File: src/rtl/frame_assembler.sv
// Packs an R,G,B byte stream into 24-bit pixel writes with linear frame-buffer addresses.
// Defining FRAME_ASSEMBLER_CHECKSUM_EN adds a per-frame 16-bit byte checksum on FrameSum.
module frame_assembler #(
    parameter int H_PIXELS = 640,
    parameter int V_LINES  = 480,
    parameter int ADDR_W   = 20
) (
    input  logic              clk,
    input  logic              reset,
    input  logic [7:0]        FrameIn,
    input  logic              ByteValid,
    input  logic              SyncVB,
    output logic [23:0]       PixelData,
    output logic [ADDR_W-1:0] PixelAddr,
    output logic              PixelWE,
    output logic              LineDone,
    output logic              FrameDone,
    output logic              FrameErr,
    output logic [15:0]       FrameSum
);
    localparam int PIX_W  = (H_PIXELS > 1) ? $clog2(H_PIXELS) : 1;
    localparam int LINE_W = (V_LINES > 1) ? $clog2(V_LINES) : 1;
    localparam logic [PIX_W-1:0]  LAST_PIX  = PIX_W'(H_PIXELS - 1);
    localparam logic [LINE_W-1:0] LAST_LINE = LINE_W'(V_LINES - 1);

    typedef enum logic [1:0] {WAIT_SYNC, GET_R, GET_G, GET_B} state_t;

    state_t              state_q, state_d;
    logic [7:0]          r_q, r_d, g_q, g_d;
    logic [PIX_W-1:0]    pix_q, pix_d;
    logic [LINE_W-1:0]   line_q, line_d;
    logic [ADDR_W-1:0]   addr_q, addr_d;
    logic [23:0]         data_q, data_d;
    logic [ADDR_W-1:0]   waddr_q, waddr_d;
    logic                we_q, we_d;
    logic                line_done_q, line_done_d;
    logic                frame_done_q, frame_done_d;
    logic                err_q, err_d;

    always_comb begin
        state_d      = state_q;
        r_d          = r_q;
        g_d          = g_q;
        pix_d        = pix_q;
        line_d       = line_q;
        addr_d       = addr_q;
        data_d       = data_q;
        waddr_d      = waddr_q;
        we_d         = 1'b0;
        line_done_d  = 1'b0;
        frame_done_d = 1'b0;
        err_d        = err_q;

        if (SyncVB) begin
            // A sync seen while capturing means the previous frame was cut short
            if (state_q != WAIT_SYNC) begin
                err_d = 1'b1;
            end
            state_d = GET_R;
            pix_d   = '0;
            line_d  = '0;
            addr_d  = '0;
        end else if (ByteValid && state_q != WAIT_SYNC) begin
            case (state_q)
                GET_R: begin
                    r_d     = FrameIn;
                    state_d = GET_G;
                end
                GET_G: begin
                    g_d     = FrameIn;
                    state_d = GET_B;
                end
                default: begin
                    data_d  = {r_q, g_q, FrameIn};
                    waddr_d = addr_q;
                    addr_d  = addr_q + ADDR_W'(1);
                    we_d    = 1'b1;
                    state_d = GET_R;
                    if (pix_q == LAST_PIX) begin
                        pix_d       = '0;
                        line_done_d = 1'b1;
                        if (line_q == LAST_LINE) begin
                            line_d       = '0;
                            frame_done_d = 1'b1;
                            state_d      = WAIT_SYNC;
                        end else begin
                            line_d = line_q + LINE_W'(1);
                        end
                    end else begin
                        pix_d = pix_q + PIX_W'(1);
                    end
                end
            endcase
        end
    end

    always_ff @(posedge clk or negedge reset) begin
        if (!reset) begin
            state_q      <= WAIT_SYNC;
            r_q          <= '0;
            g_q          <= '0;
            pix_q        <= '0;
            line_q       <= '0;
            addr_q       <= '0;
            data_q       <= '0;
            waddr_q      <= '0;
            we_q         <= 1'b0;
            line_done_q  <= 1'b0;
            frame_done_q <= 1'b0;
            err_q        <= 1'b0;
        end else begin
            state_q      <= state_d;
            r_q          <= r_d;
            g_q          <= g_d;
            pix_q        <= pix_d;
            line_q       <= line_d;
            addr_q       <= addr_d;
            data_q       <= data_d;
            waddr_q      <= waddr_d;
            we_q         <= we_d;
            line_done_q  <= line_done_d;
            frame_done_q <= frame_done_d;
            err_q        <= err_d;
        end
    end

    assign PixelData = data_q;
    assign PixelAddr = waddr_q;
    assign PixelWE   = we_q;
    assign LineDone  = line_done_q;
    assign FrameDone = frame_done_q;
    assign FrameErr  = err_q;

`ifdef FRAME_ASSEMBLER_CHECKSUM_EN
    logic        accept;
    logic [15:0] sum_q, sum_d, fsum_q, fsum_d;

    assign accept = ByteValid && !SyncVB && (state_q != WAIT_SYNC);

    // The published sum includes the final byte, which is being accepted this same cycle
    always_comb begin
        sum_d  = sum_q;
        fsum_d = fsum_q;
        if (SyncVB) begin
            sum_d = '0;
        end else if (accept) begin
            sum_d = sum_q + {8'h00, FrameIn};
        end
        if (frame_done_d) begin
            fsum_d = sum_d;
        end
    end

    always_ff @(posedge clk or negedge reset) begin
        if (!reset) begin
            sum_q  <= '0;
            fsum_q <= '0;
        end else begin
            sum_q  <= sum_d;
            fsum_q <= fsum_d;
        end
    end

    assign FrameSum = fsum_q;
`else
    assign FrameSum = '0;
`endif

endmodule

File: config.mk
export PLATFORM = ihp-sg13g2
export DESIGN_NAME = frame_assembler
export DESIGN_NICKNAME = d
export VERILOG_FILES = /design/src/rtl/frame_assembler.sv
export SDC_FILE = /design/constraint.sdc
export NUM_CORES = 1
export LEC_CHECK = 0
export ABC_CLOCK_PERIOD_IN_PS = 1500
export BUFFER_PORTS_ARGS = -buffer_cell sg13g2_buf_2
export CAP_MARGIN = 20
export CORE_MARGIN = 17
export CORE_UTILIZATION = 54
export CTS_BUF_LIST = sg13g2_buf_8
export DETAILED_ROUTE_END_ITERATION = 8
export GPL_ROUTABILITY_DRIVEN = 0
export PLACE_DENSITY = 0.79
export SYNTH_ARGS = -nofsm -noshare
export SYNTH_HDL_FRONTEND = slang
export SYNTH_SLANG_ARGS = --single-unit
export TNS_END_PERCENT = 100
File: constraint.sdc
create_clock -name clk -period 1.5 [get_ports clk]
set_input_delay 0.15 -clock clk [delete_from_list [all_inputs] [get_ports clk]]
set_output_delay 0.15 -clock clk [all_outputs]
set_load 0.03 [all_outputs]
Yosys cells after proc, flatten, opt, wreduce, memory -nomap -nowiden. Cells that the tools add are included. W data, S select, Z words.

Equality and inequality tests: 5. Add/sub/neg operators: 3. Reduce and logical (&&, ||, !) cells: 11. Bitwise gates (word level): 2. Mux-type cells: 29.

Operators with widths (number): $mux W20 (3); $mux W9 (5); $mux W10 (4); $add A20 B1 Y20 const B (1); $mux W1 (14); $reduce_and A3 Y1 (4); $add A10 B1 Y10 const B (1); $eq A10 B10 Y1 const B (1); $add A9 B1 Y9 const B (1); $eq A9 B9 Y1 const B (1); $reduce_bool A2 Y1 (3); $mux W2 (2); $pmux W2 S2 (1); $reduce_and A2 Y1 (2); $eq A2 B1 Y1 const B (1); $eq A2 B2 Y1 const B (1); $ne A2 B1 Y1 const B (1); $not A1 Y1 (2); $reduce_or A2 Y1 (1); $logic_and A1 B1 Y1 (1).

Word-level logic and storage cells: 62. Register bits after elaboration: 105. Output and inout bits: 64.

Logic depth before layout (Yosys ltp). Gate-level depths: netlist (run 1).

Depth in word-level cells: 6. Gate-level depth with buffers: 7.

Worst setup path after synthesis (run 1). OpenSTA, ideal clock, no wires.

Path type: register to register. Start point: register state_q[1]. End point: register addr_q[19]. Data required time: 1378 ps. Arrival time: 1027 ps. Library setup time: 122 ps. Path slack: 351 ps. Buffers on the path: 0. Stages on the path, launching flop included: 5. Path through: dfrbpq_1 > nand4_1 > or2_1 > nor4_2 > mux2_1.

Longest elaborated chain between the ends: 4.

Ends and longest elaborated chain: from (decl) (line 28) `state_t state_q, state_d;`; from (signal assigned) (line 112) `state_q <= state_d;`; $eq A2 B2 Y1 (tied with other cells) (line 64) `case (state_q)`; $reduce_or A2 Y1 (no source line) / $logic_and A1 B1 Y1 (equally long branches); $ne A2 B1 Y1 (no source line) / $reduce_bool A2 Y1 (equally long branches); $reduce_and A2 Y1 (no source line) *; to (signal assigned) (line 117) `addr_q <= addr_d;`; to (decl) (line 32) `logic [ADDR_W-1:0] addr_q, addr_d;`.

Every way passes the cells marked *; elsewhere a longest branch is shown, timed or not. A chain may end at the register's enable or synchronous reset.

Worst setup path after layout (run 1).
Start point: register addr_q[1]. End point: register addr_q[18].

Longest elaborated chain between the ends: 4.

Ends and longest elaborated chain: $add A20 B1 Y20 (line 76) `addr_d = addr_q + ADDR_W'(1);`; $mux W20 (line 64); $mux W20 (line 63) `end else if (ByteValid && state_q != WAIT_SYNC) begin`; $mux W20 (line 54) `if (SyncVB) begin`.

Every way passes these cells. The select of a mux whose other input is x is not followed.

==> results.sh, run 1 <==
export IMPL_wl_metal4_um=201
export IMPL_yosys_area_top_type="dfrbpq_1"
export IMPL_r2r_start="addr_q[1]"
export IMPL_setup_tns_ps=0
export IMPL_drv_fanout=1
export IMPL_area_growth_pct=14.4
export IMPL_grt_antenna_before_repair=0
export IMPL_hold_depth=2
export IMPL_io_buffers=59
export IMPL_rows=32
export IMPL_diodes=0
export IMPL_slew_viol_final=0
export IMPL_num_vias=3126
export IMPL_wl_metal2_um=7190
export IMPL_slew_headroom_pct=88.9
export IMPL_die_height_um=160
export IMPL_min_delay_start="SyncVB"
export IMPL_peakVddDrop_v=0.0114
export IMPL_synth_ff_type="dfrbpq_1"
export IMPL_final_net_count=518
export IMPL_setup_violations=0
export IMPL_die_area_um2=25500
export IMPL_synth_cell_types=32
export IMPL_worst_hold_path_endpoint="pix_q[4]"
export IMPL_drive_gt1_share_pct=17.8
export IMPL_h_tree_depth=4
export IMPL_fillCellCount=680
export IMPL_crit_type="reg -> reg"
export IMPL_synth_top_cell_area_share_pct=60.3
export IMPL_cts_sinks=105
export IMPL_clk_pin_slew_ps=30
export IMPL_post_route_min_period_ps=1280
export IMPL_cp_arrival_ps=1380
export IMPL_fin_skew_ps=9.62
export IMPL_die_w_um=160
export IMPL_totalPowerFinal_mw=6.88
export IMPL_ys_ff_latch=105
export IMPL_synthCells=392
export IMPL_reg2regPathDepth=5
export IMPL_syn_area_per_cell_um2=21.8
export IMPL_grt_pass1_vias=3409
export IMPL_r2r_end="addr_q[18]"
export IMPL_cts_hold_buf=0
export IMPL_root_buffer="buf_8"
export IMPL_routed_via_density=6.12
export IMPL_clock_path_buffers=2
export IMPL_cp_end_kind="flop"
export IMPL_p_per_area_nw_per_um2=705
export IMPL_hold_path_class="in -> reg"
export IMPL_core_area_um2=15200
export IMPL_post_cts_resize_count=0
export IMPL_grt_max_degree=17
export IMPL_required_ps=1610
export IMPL_cp_depth=5
export IMPL_dr_wl_metal3_um=5920
export IMPL_rsz0062_at_grt="no"
export IMPL_hold_viol_final=0
export IMPL_yosys_warnings=1
export IMPL_maxCapViolCount=0
export IMPL_yosysSeqAreaShare_pct=60.3
export IMPL_critPathMaxFanout=6
export IMPL_cts_buffers=17
export IMPL_timing_final_crit_share_pct=85.1
export IMPL_worst_setup_path_start_kind="flop"
export IMPL_cp_top_family="simple AND/OR/NAND/NOR gates"
export IMPL_wl_um=13300
export IMPL_grt_overflow=0
export IMPL_netlist_area_um2=8530
export IMPL_tightest_slew_ps=279
export IMPL_ios=76
export IMPL_rrSetupSlack_ps=220
export IMPL_cts_setup_buffers=0
export IMPL_slowest_delay_ps=250
export IMPL_hpwl_um=10100
export IMPL_n_tap_cell=0
export IMPL_drc=0
export IMPL_grtUsageTotal_pct=7.33
export IMPL_p_leak_nw=403
export IMPL_crit_buf_inv=1
export IMPL_run_status="finished with violations"
export IMPL_wl_per_cell_um=26.0
export IMPL_ant_nets=0
export IMPL_crit_path_cell_trace="nand4_1, buf_1, or2_1, nor4_2, mux2_1"
export IMPL_start_util_pct=56.3
export IMPL_first_pass_iters=4
export IMPL_drt_iter0_drc=195
export IMPL_tritoncts="built"
export IMPL_slowest_stage="dfrbpq_1"
export IMPL_clock_latency_ps=230
export IMPL_synth_area_leaders="dfrbpq_1 60%, mux2_1 15%, nor2_1 2.8%"
export IMPL_max_freq_ghz=0.784
export IMPL_grt_pass1_wl_um=22000
export IMPL_violations="max-fanout violations"
-- worst register-to-register path: stages (launching register included) --
cell      delay, ps
dfrbpq_1        250
nand4_1         170
buf_1           150
or2_1           190
nor4_2          190
mux2_1          200
-- placed cells by master (no fill, tap or decap) --
cell type,count
nand3_1,12
nor3_2,2
xnor2_1,13
nand2b_1,5
nor3_1,8
nand2_1,11
or3_1,6
xor2_1,8
a21oi_1,10
dfrbpq_1,105
and3_1,1
nor2b_1,11
and2_1,2
nand4_1,8
buf_2,62
a21o_1,1
nand2_2,2
or2_1,3
or4_1,5
tielo,16
buf_1,50
nor4_2,5
nor2_1,33
nor4_1,8
mux2_1,69
and4_1,2
nand3b_1,1
buf_8,19
inv_1,18
o21ai_1,14
and3_2,1
-- cell type report --
class / count / area (um^2) / share of cell area, %
clock buffers: 17 / 401 / 4.11
clock inverters: 7 / 38.1 / 0.390
inverters: 11 / 59.9 / 0.613
multi-input cells: 241 / 3030 / 31.1
flip-flops and latches: 105 / 5140 / 52.7
tie cells: 16 / 116 / 1.19
repair buffers: 114 / 973 / 9.96
-- cells by family after synthesis --
family	Yosys count	share of synthesized area [%]
AOI/OAI and AO/OA	25	2.70
xor gates and xnor gates	21	3.57
buffers and inverters	45	4.12
DFF	105	60.3
muxes	69	14.7
other	1	0.0850
and+or+nand+nor	126	14.6
-- how the worst max path moves through the flow --
stage / startpoint / to / slack [ps]
after global routing: pix_q[4] / line_q[8] / 90
final: addr_q[1] / addr_q[18] / 220
after detailed placement: pix_q[3] / line_q[8] / 240
after global placement: ByteValid / addr_q[18] / 300
after floorplan: state_q[1] / addr_q[19] / 350
after CTS: pix_q[3] / line_q[8] / 230
-- per-stage QoR --
| stage | setup WS (ps) | utilization [%] | instance area (um^2) | instances | hold WS [ps] |
|---|---|---|---|---|---|
| floorplan | 351 | - | 8640 | 407 | 247 |
| global placement | 298 | 61.5 | 9320 | 487 | 288 |
| detailed placement | 239 | 61.5 | 9320 | 487 | 290 |
| CTS | 231 | 64.4 | 9760 | 511 | 74.6 |
| global route | 93.6 | 64.4 | 9760 | 511 | 60.5 |
| finish | 224 | 64.4 | 9760 | 511 | 80.8 |
-- flip-flops by register name, summed over array words and instances (netlist names) --
signal / cells
FrameDone: 1
FrameErr: 1
LineDone: 1
PixelAddr: 20
PixelData: 24
PixelWE: 1
addr_q: 20
g_q: 8
line_q: 9
pix_q: 10
r_q: 8
state_q: 2
-- where the power goes --
part / total (mW) / switching (mW) / internal (mW)
Combinational: 0.886 / 0.503 / 0.383
Clock: 1.50 / 0.661 / 0.840
Sequential: 4.49 / 0.143 / 4.35
-- Yosys cell counts (2+ instances only) --
| library cell | count |
|---|---|
| nor4_2 | 5 |
| buf_1 | 23 |
| buf_2 | 8 |
| nand2_1 | 11 |
| dfrbpq_1 | 105 |
| nand2b_1 | 5 |
| and2_1 | 2 |
| a21oi_1 | 10 |
| mux2_1 | 69 |
| nor2b_1 | 11 |
| nand4_1 | 8 |
| and4_1 | 2 |
| xnor2_1 | 13 |
| buf_4 | 2 |
| or2_1 | 3 |
| inv_1 | 11 |
| nor3_1 | 8 |
| nand2_2 | 2 |
| nand3_1 | 12 |
| nor4_1 | 8 |
| or4_1 | 5 |
| xor2_1 | 8 |
| nor2_1 | 33 |
| o21ai_1 | 14 |
| nor3_2 | 2 |
| or3_1 | 6 |
-- layer usage --
metal	share of wire (%)	global-route usage [%]
Metal5	0	0
Metal4	1.5	0
Metal3	44	11.6
Metal2	54	18.6
(Power assumes the default switching activity.)
==> run 2: changes to the inputs <==
Settings changed: CORE_ASPECT_RATIO from default to 1.2, CTS_BUF_LIST sg13g2_buf_8 to sg13g2_buf_16.
==> results.sh, run 2 (same netlist as run 1, synthesis figures left out) <==
export IMPL_slew_viol_final=0
export IMPL_clkPwrFrac_pct=31.1
export IMPL_dpl_cell_area_um2=9230
export IMPL_cts_sinks=105
export IMPL_cp_top_family="simple AND/OR/NAND/NOR gates"
export IMPL_clk_pin_slew_ps=30
export IMPL_clock_path_buffers=2
export IMPL_hold_viol_final=0
export IMPL_p_int_mw=6.38
export IMPL_drt_iter0_drc=151
export IMPL_final_core_util_pct=66.4
export IMPL_cts_buffers=17
export IMPL_root_buffer="buf_16"
export IMPL_worst_hold_path_endpoint="g_q[5]"
export IMPL_cts_setup_buffers=0
export IMPL_die_height_um=172
export IMPL_slowest_delay_ps=290
export IMPL_grt_overflow=0
export IMPL_rsz0062_at_grt="no"
export IMPL_largest_register_ffs=24
export IMPL_tightest_slew_ps=272
export IMPL_p_per_area_nw_per_um2=781
export IMPL_h_tree_depth=4
export IMPL_tritoncts="built"
export IMPL_crit_buf_inv=1
export IMPL_run_status="finished with violations"
export IMPL_die_area_um2=25500
export IMPL_die_w_um=149
export IMPL_hpwl_um=10400
export IMPL_core_area_um2=15100
export IMPL_n_tap_cell=0
export IMPL_grt_pass1_vias=3333
export IMPL_diodes=0
export IMPL_slowest_stage="or4_1"
export IMPL_critPathMaxFanout=8
export IMPL_final_net_count=508
export IMPL_final_cell_mix="105 x dfrbpq_1, 69 x mux2_1, 66 x buf_2"
export IMPL_grt_max_degree=17
export IMPL_hold_path_class="in -> reg"
export IMPL_final_common_cell="dfrbpq_1"
export IMPL_post_route_min_period_ps=1320
export IMPL_reg2regPathDepth=5
export IMPL_first_pass_iters=4
export IMPL_peakVddDrop_v=0.00768
export IMPL_fin_skew_ps=5.19
export IMPL_drc=0
export IMPL_crit_path_cell_trace="nand4_1, or4_1, buf_1, or3_1, a21oi_1"
export IMPL_min_delay_start="FrameIn[5]"
export IMPL_area_growth_pct=17.6
export IMPL_rows=35
export IMPL_totalPowerFinal_mw=7.84
export IMPL_cp_end_kind="flop"
export IMPL_grt_antenna_before_repair=0
export IMPL_r2r_start="state_q[1]"
export IMPL_num_vias=3124
export IMPL_worst_setup_path_start_kind="flop"
export IMPL_grtUsageTotal_pct=7.66
export IMPL_wl_um=14000
export IMPL_slew_headroom_pct=89.1
export IMPL_grt_pass1_wl_um=22300
export IMPL_rrSetupSlack_ps=180
export IMPL_crit_type="reg -> reg"
export IMPL_design_area_um2=10000
export IMPL_clock_latency_ps=210
export IMPL_io_buffers=59
export IMPL_drv_fanout=1
export IMPL_p_seq_share_pct=57.5
export IMPL_p_leak_nw=395
export IMPL_wl_per_cell_um=28.0
export IMPL_timing_final_crit_share_pct=87.8
export IMPL_setup_violations=0
export IMPL_max_freq_ghz=0.759
export IMPL_netSwitchingPower_mw=1.45
export IMPL_ios=76
export IMPL_start_util_pct=56.5
export IMPL_ant_nets=0
export IMPL_maxCapViolCount=0
export IMPL_routed_via_density=6.24
export IMPL_post_cts_resize_count=0
export IMPL_cts_hold_buf=0
export IMPL_setup_tns_ps=0
export IMPL_violations="max-fanout violations"
export IMPL_hold_depth=2
export IMPL_r2r_end="addr_q[14]"
export IMPL_drive_gt1_share_pct=18.6
export IMPL_combPwrFrac_pct=11.3
export IMPL_switching_share_pct=18.5
export IMPL_cp_arrival_ps=1400
export IMPL_required_ps=1580
-- run 2: cell types whose count changed in the layout (fill, tap and decap cells not counted) --
cell | before | now
buf_16 | 0 | 17
buf_1 | 50 | 38
buf_2 | 62 | 66
buf_8 | 19 | 0
-- run 2: metal layers --
layer	global-route usage (%)	wire length, um	up-vias
Metal1	-	-	1631
Metal2	20.9	7930	1456
Metal5	0	0	-
Metal3	10.9	5930	37
Metal4	0	165	0
-- run 2: metrics by stage --
| step | instances | hold slack (ps) | worst slack, ps |
|---|---|---|---|
| 6_report | 501 | 145 | 183 |
| 5_1_grt | 501 | 119 | 53.0 |
| 4_1_cts | 501 | 120 | 175 |
| 3_5_place_dp | 477 | 298 | 202 |
| 3_3_place_gp | 477 | 288 | 261 |
| 2_1_floorplan | 407 | 247 | 351 |
-- run 2: worst reg2reg max path: stages, from the launching register on --
cell	delay, ps
dfrbpq_1	250
nand4_1	220
or4_1	290
buf_1	170
or3_1	180
a21oi_1	80
-- run 2: area by class of cell --
| class | instances | area [um^2] |
|---|---|---|
| Clock buffer | 17 | 771 |
| Clock inverter | 7 | 38.1 |
| Fill cell | 649 | 5080 |
| Inverter | 11 | 59.9 |
| Multi-Input combinational cell | 241 | 3030 |
| Sequential cell | 105 | 5140 |
| Tie cell | 16 | 116 |
| Timing Repair Buffer | 104 | 875 |
-- run 2: how the worst max path moves through the flow --
stage / startpoint / depth (start not counted) / endpoint / slack [ps]
after floorplan: state_q[1] / 4 / addr_q[19] / 350
after global placement: pix_q[3] / 5 / line_q[2] / 260
after detailed placement: pix_q[3] / 5 / line_q[8] / 200
after CTS: state_q[1] / 5 / addr_q[14] / 170
after global routing: state_q[1] / 5 / addr_q[14] / 50
final: state_q[1] / 5 / addr_q[14] / 180
-- run 2: power by group through the flow --
| stage | Combinational (mW) | Sequential, mW | Clock, mW |
|---|---|---|---|
| global placement | 0.873 | 4.52 | 0 |
| global route | 0.948 | 4.55 | 2.57 |
| detailed placement | 0.889 | 4.53 | 0 |
| floorplan | 0.300 | 4.76 | 0 |
| CTS | 0.901 | 4.51 | 2.48 |
| finish | 0.888 | 4.51 | 2.44 |
==> run 3: changes to the inputs <==
Settings changed: CELL_PAD_IN_SITES_DETAIL_PLACEMENT from default to 1, CELL_PAD_IN_SITES_GLOBAL_PLACEMENT from default to 2, CORE_UTILIZATION 54 to 40, PLACE_DENSITY 0.79 to default, PLACE_DENSITY_LB_ADDON from default to 0.1.
==> results.sh, run 3 (same netlist as run 1, synthesis figures left out) <==
export IMPL_clk_pin_slew_ps=30
export IMPL_hold_viol_final=0
export IMPL_core_area_um2=20600
export IMPL_grt_overflow=0
export IMPL_p_int_mw=6.39
export IMPL_cts_setup_buffers=0
export IMPL_slew_viol_final=0
export IMPL_cts_buffers=17
export IMPL_io_buffers=59
export IMPL_critPathMaxFanout=8
export IMPL_fillCellCount=1287
export IMPL_peakVddDrop_v=0.0137
export IMPL_violations="max-fanout violations"
export IMPL_switching_share_pct=18.3
export IMPL_num_vias=3066
export IMPL_p_leak_nw=679
export IMPL_p_seq_share_pct=57.5
export IMPL_h_tree_depth=4
export IMPL_r2r_start="state_q[1]"
export IMPL_slew_headroom_pct=87.3
export IMPL_wl_per_cell_um=28.8
export IMPL_start_util_pct=41.4
export IMPL_setup_violations=0
export IMPL_wl_um=14500
export IMPL_routed_via_density=6.07
export IMPL_first_pass_iters=4
export IMPL_setup_tns_ps=0
export IMPL_root_buffer="buf_16"
export IMPL_post_route_min_period_ps=1260
export IMPL_grt_pass1_vias=3444
export IMPL_rsz0062_at_grt="no"
export IMPL_combPwrFrac_pct=11.2
export IMPL_crit_type="reg -> reg"
export IMPL_die_height_um=194
export IMPL_area_growth_pct=18.5
export IMPL_drt_iter0_drc=90
export IMPL_setup_ws_ps=240
export IMPL_worstSetupStartpoint="state_q[1]"
export IMPL_tritoncts="built"
export IMPL_run_status="finished with violations"
export IMPL_post_cts_resize_count=0
export IMPL_dp_slack_ps=224
export IMPL_hpwl_um=11000
export IMPL_timing_critical_path_to="addr_q[14]"
export IMPL_diodes=0
export IMPL_tightest_slew_ps=318
export IMPL_worst_setup_path_start_kind="flop"
export IMPL_drv_fanout=1
export IMPL_die_area_um2=32500
export IMPL_final_cell_mix="105 x dfrbpq_1, 69 x mux2_1, 65 x buf_2"
export IMPL_final_net_count=512
export IMPL_fin_skew_ps=9.95
export IMPL_final_common_cell="dfrbpq_1"
export IMPL_drc=0
export IMPL_timing_final_crit_share_pct=84.0
export IMPL_max_freq_ghz=0.794
export IMPL_hold_path_class="in -> reg"
export IMPL_cts_sinks=105
export IMPL_whs_ps=114
export IMPL_clock_path_buffers=2
export IMPL_cts_hold_buf=0
export IMPL_clkPwrFrac_pct=31.3
export IMPL_reg2regPathDepth=5
export IMPL_drive_gt1_share_pct=19.0
export IMPL_rrSetupSlack_ps=240
export IMPL_cp_end_kind="flop"
export IMPL_maxCapViolCount=0
export IMPL_p_per_area_nw_per_um2=774
export IMPL_r2r_end="addr_q[14]"
export IMPL_die_w_um=167
export IMPL_grt_pass1_wl_um=23100
export IMPL_ios=76
export IMPL_largest_register_ffs=24
export IMPL_rows=41
export IMPL_grt_max_degree=17
export IMPL_grt_antenna_before_repair=0
export IMPL_n_tap_cell=0
export IMPL_netSwitchingPower_mw=1.43
export IMPL_grtUsageTotal_pct=6.29
export IMPL_ant_nets=0
export IMPL_cp_arrival_ps=1340
export IMPL_required_ps=1580
export IMPL_clock_latency_ps=220
## run 3: area by class of cell
class / count / area, um^2 / area share (%)
Inverter: 11 / 59.9 / 0.592
Sequential cell: 105 / 5140 / 50.9
Tie cell: 16 / 116 / 1.15
Multi-Input combinational cell: 241 / 3030 / 30.0
Clock buffer: 17 / 771 / 7.63
Timing Repair Buffer: 108 / 949 / 9.39
Clock inverter: 7 / 38.1 / 0.377
## run 3: routing by layer
| metal | GRT usage (%) | wire length [um] |
|---|---|---|
| Metal5 | 0 | 0 |
| Metal4 | 0 | 52 |
| Metal3 | 9.56 | 6480 |
| Metal2 | 16.5 | 7990 |
## run 3: worst min-delay path by stage
| stage | cells past startpoint | slack [ps] | to | start |
|---|---|---|---|---|
| after floorplan | 0 | 250 | FrameDone | reset |
| after global placement | 1 | 280 | FrameErr | FrameErr |
| after detailed placement | 1 | 290 | FrameErr | FrameErr |
| after CTS | 2 | 100 | addr_q[1] | SyncVB |
| after global routing | 2 | 110 | addr_q[1] | SyncVB |
| final | 2 | 110 | addr_q[1] | SyncVB |
## run 3: stage by stage
step	total power, mW	utilization (%)	cell area (um^2)	std cells
after global routing	8.07	49.1	10100	505
final	7.82	49.1	10100	505
after floorplan	5.06	-	8640	407
after global placement	5.41	45.1	9300	481
after CTS	7.91	49.1	10100	505
after detailed placement	5.43	45.1	9300	481
## run 3: critical path, cell delays in order, from the launching register on
cell      delay [ps]
dfrbpq_1         260
nand4_1          190
or4_1            270
buf_1            170
or3_1            160
a21oi_1           70
## run 3: power by group through the flow
stage               sequential (mW)  clock, mW  combinational [mW]
finish                         4.50       2.45               0.880
CTS                            4.50       2.51               0.902
detailed placement             4.53          0               0.896
global placement               4.52          0               0.890
floorplan                      4.76          0               0.300
global route                   4.53       2.59               0.951
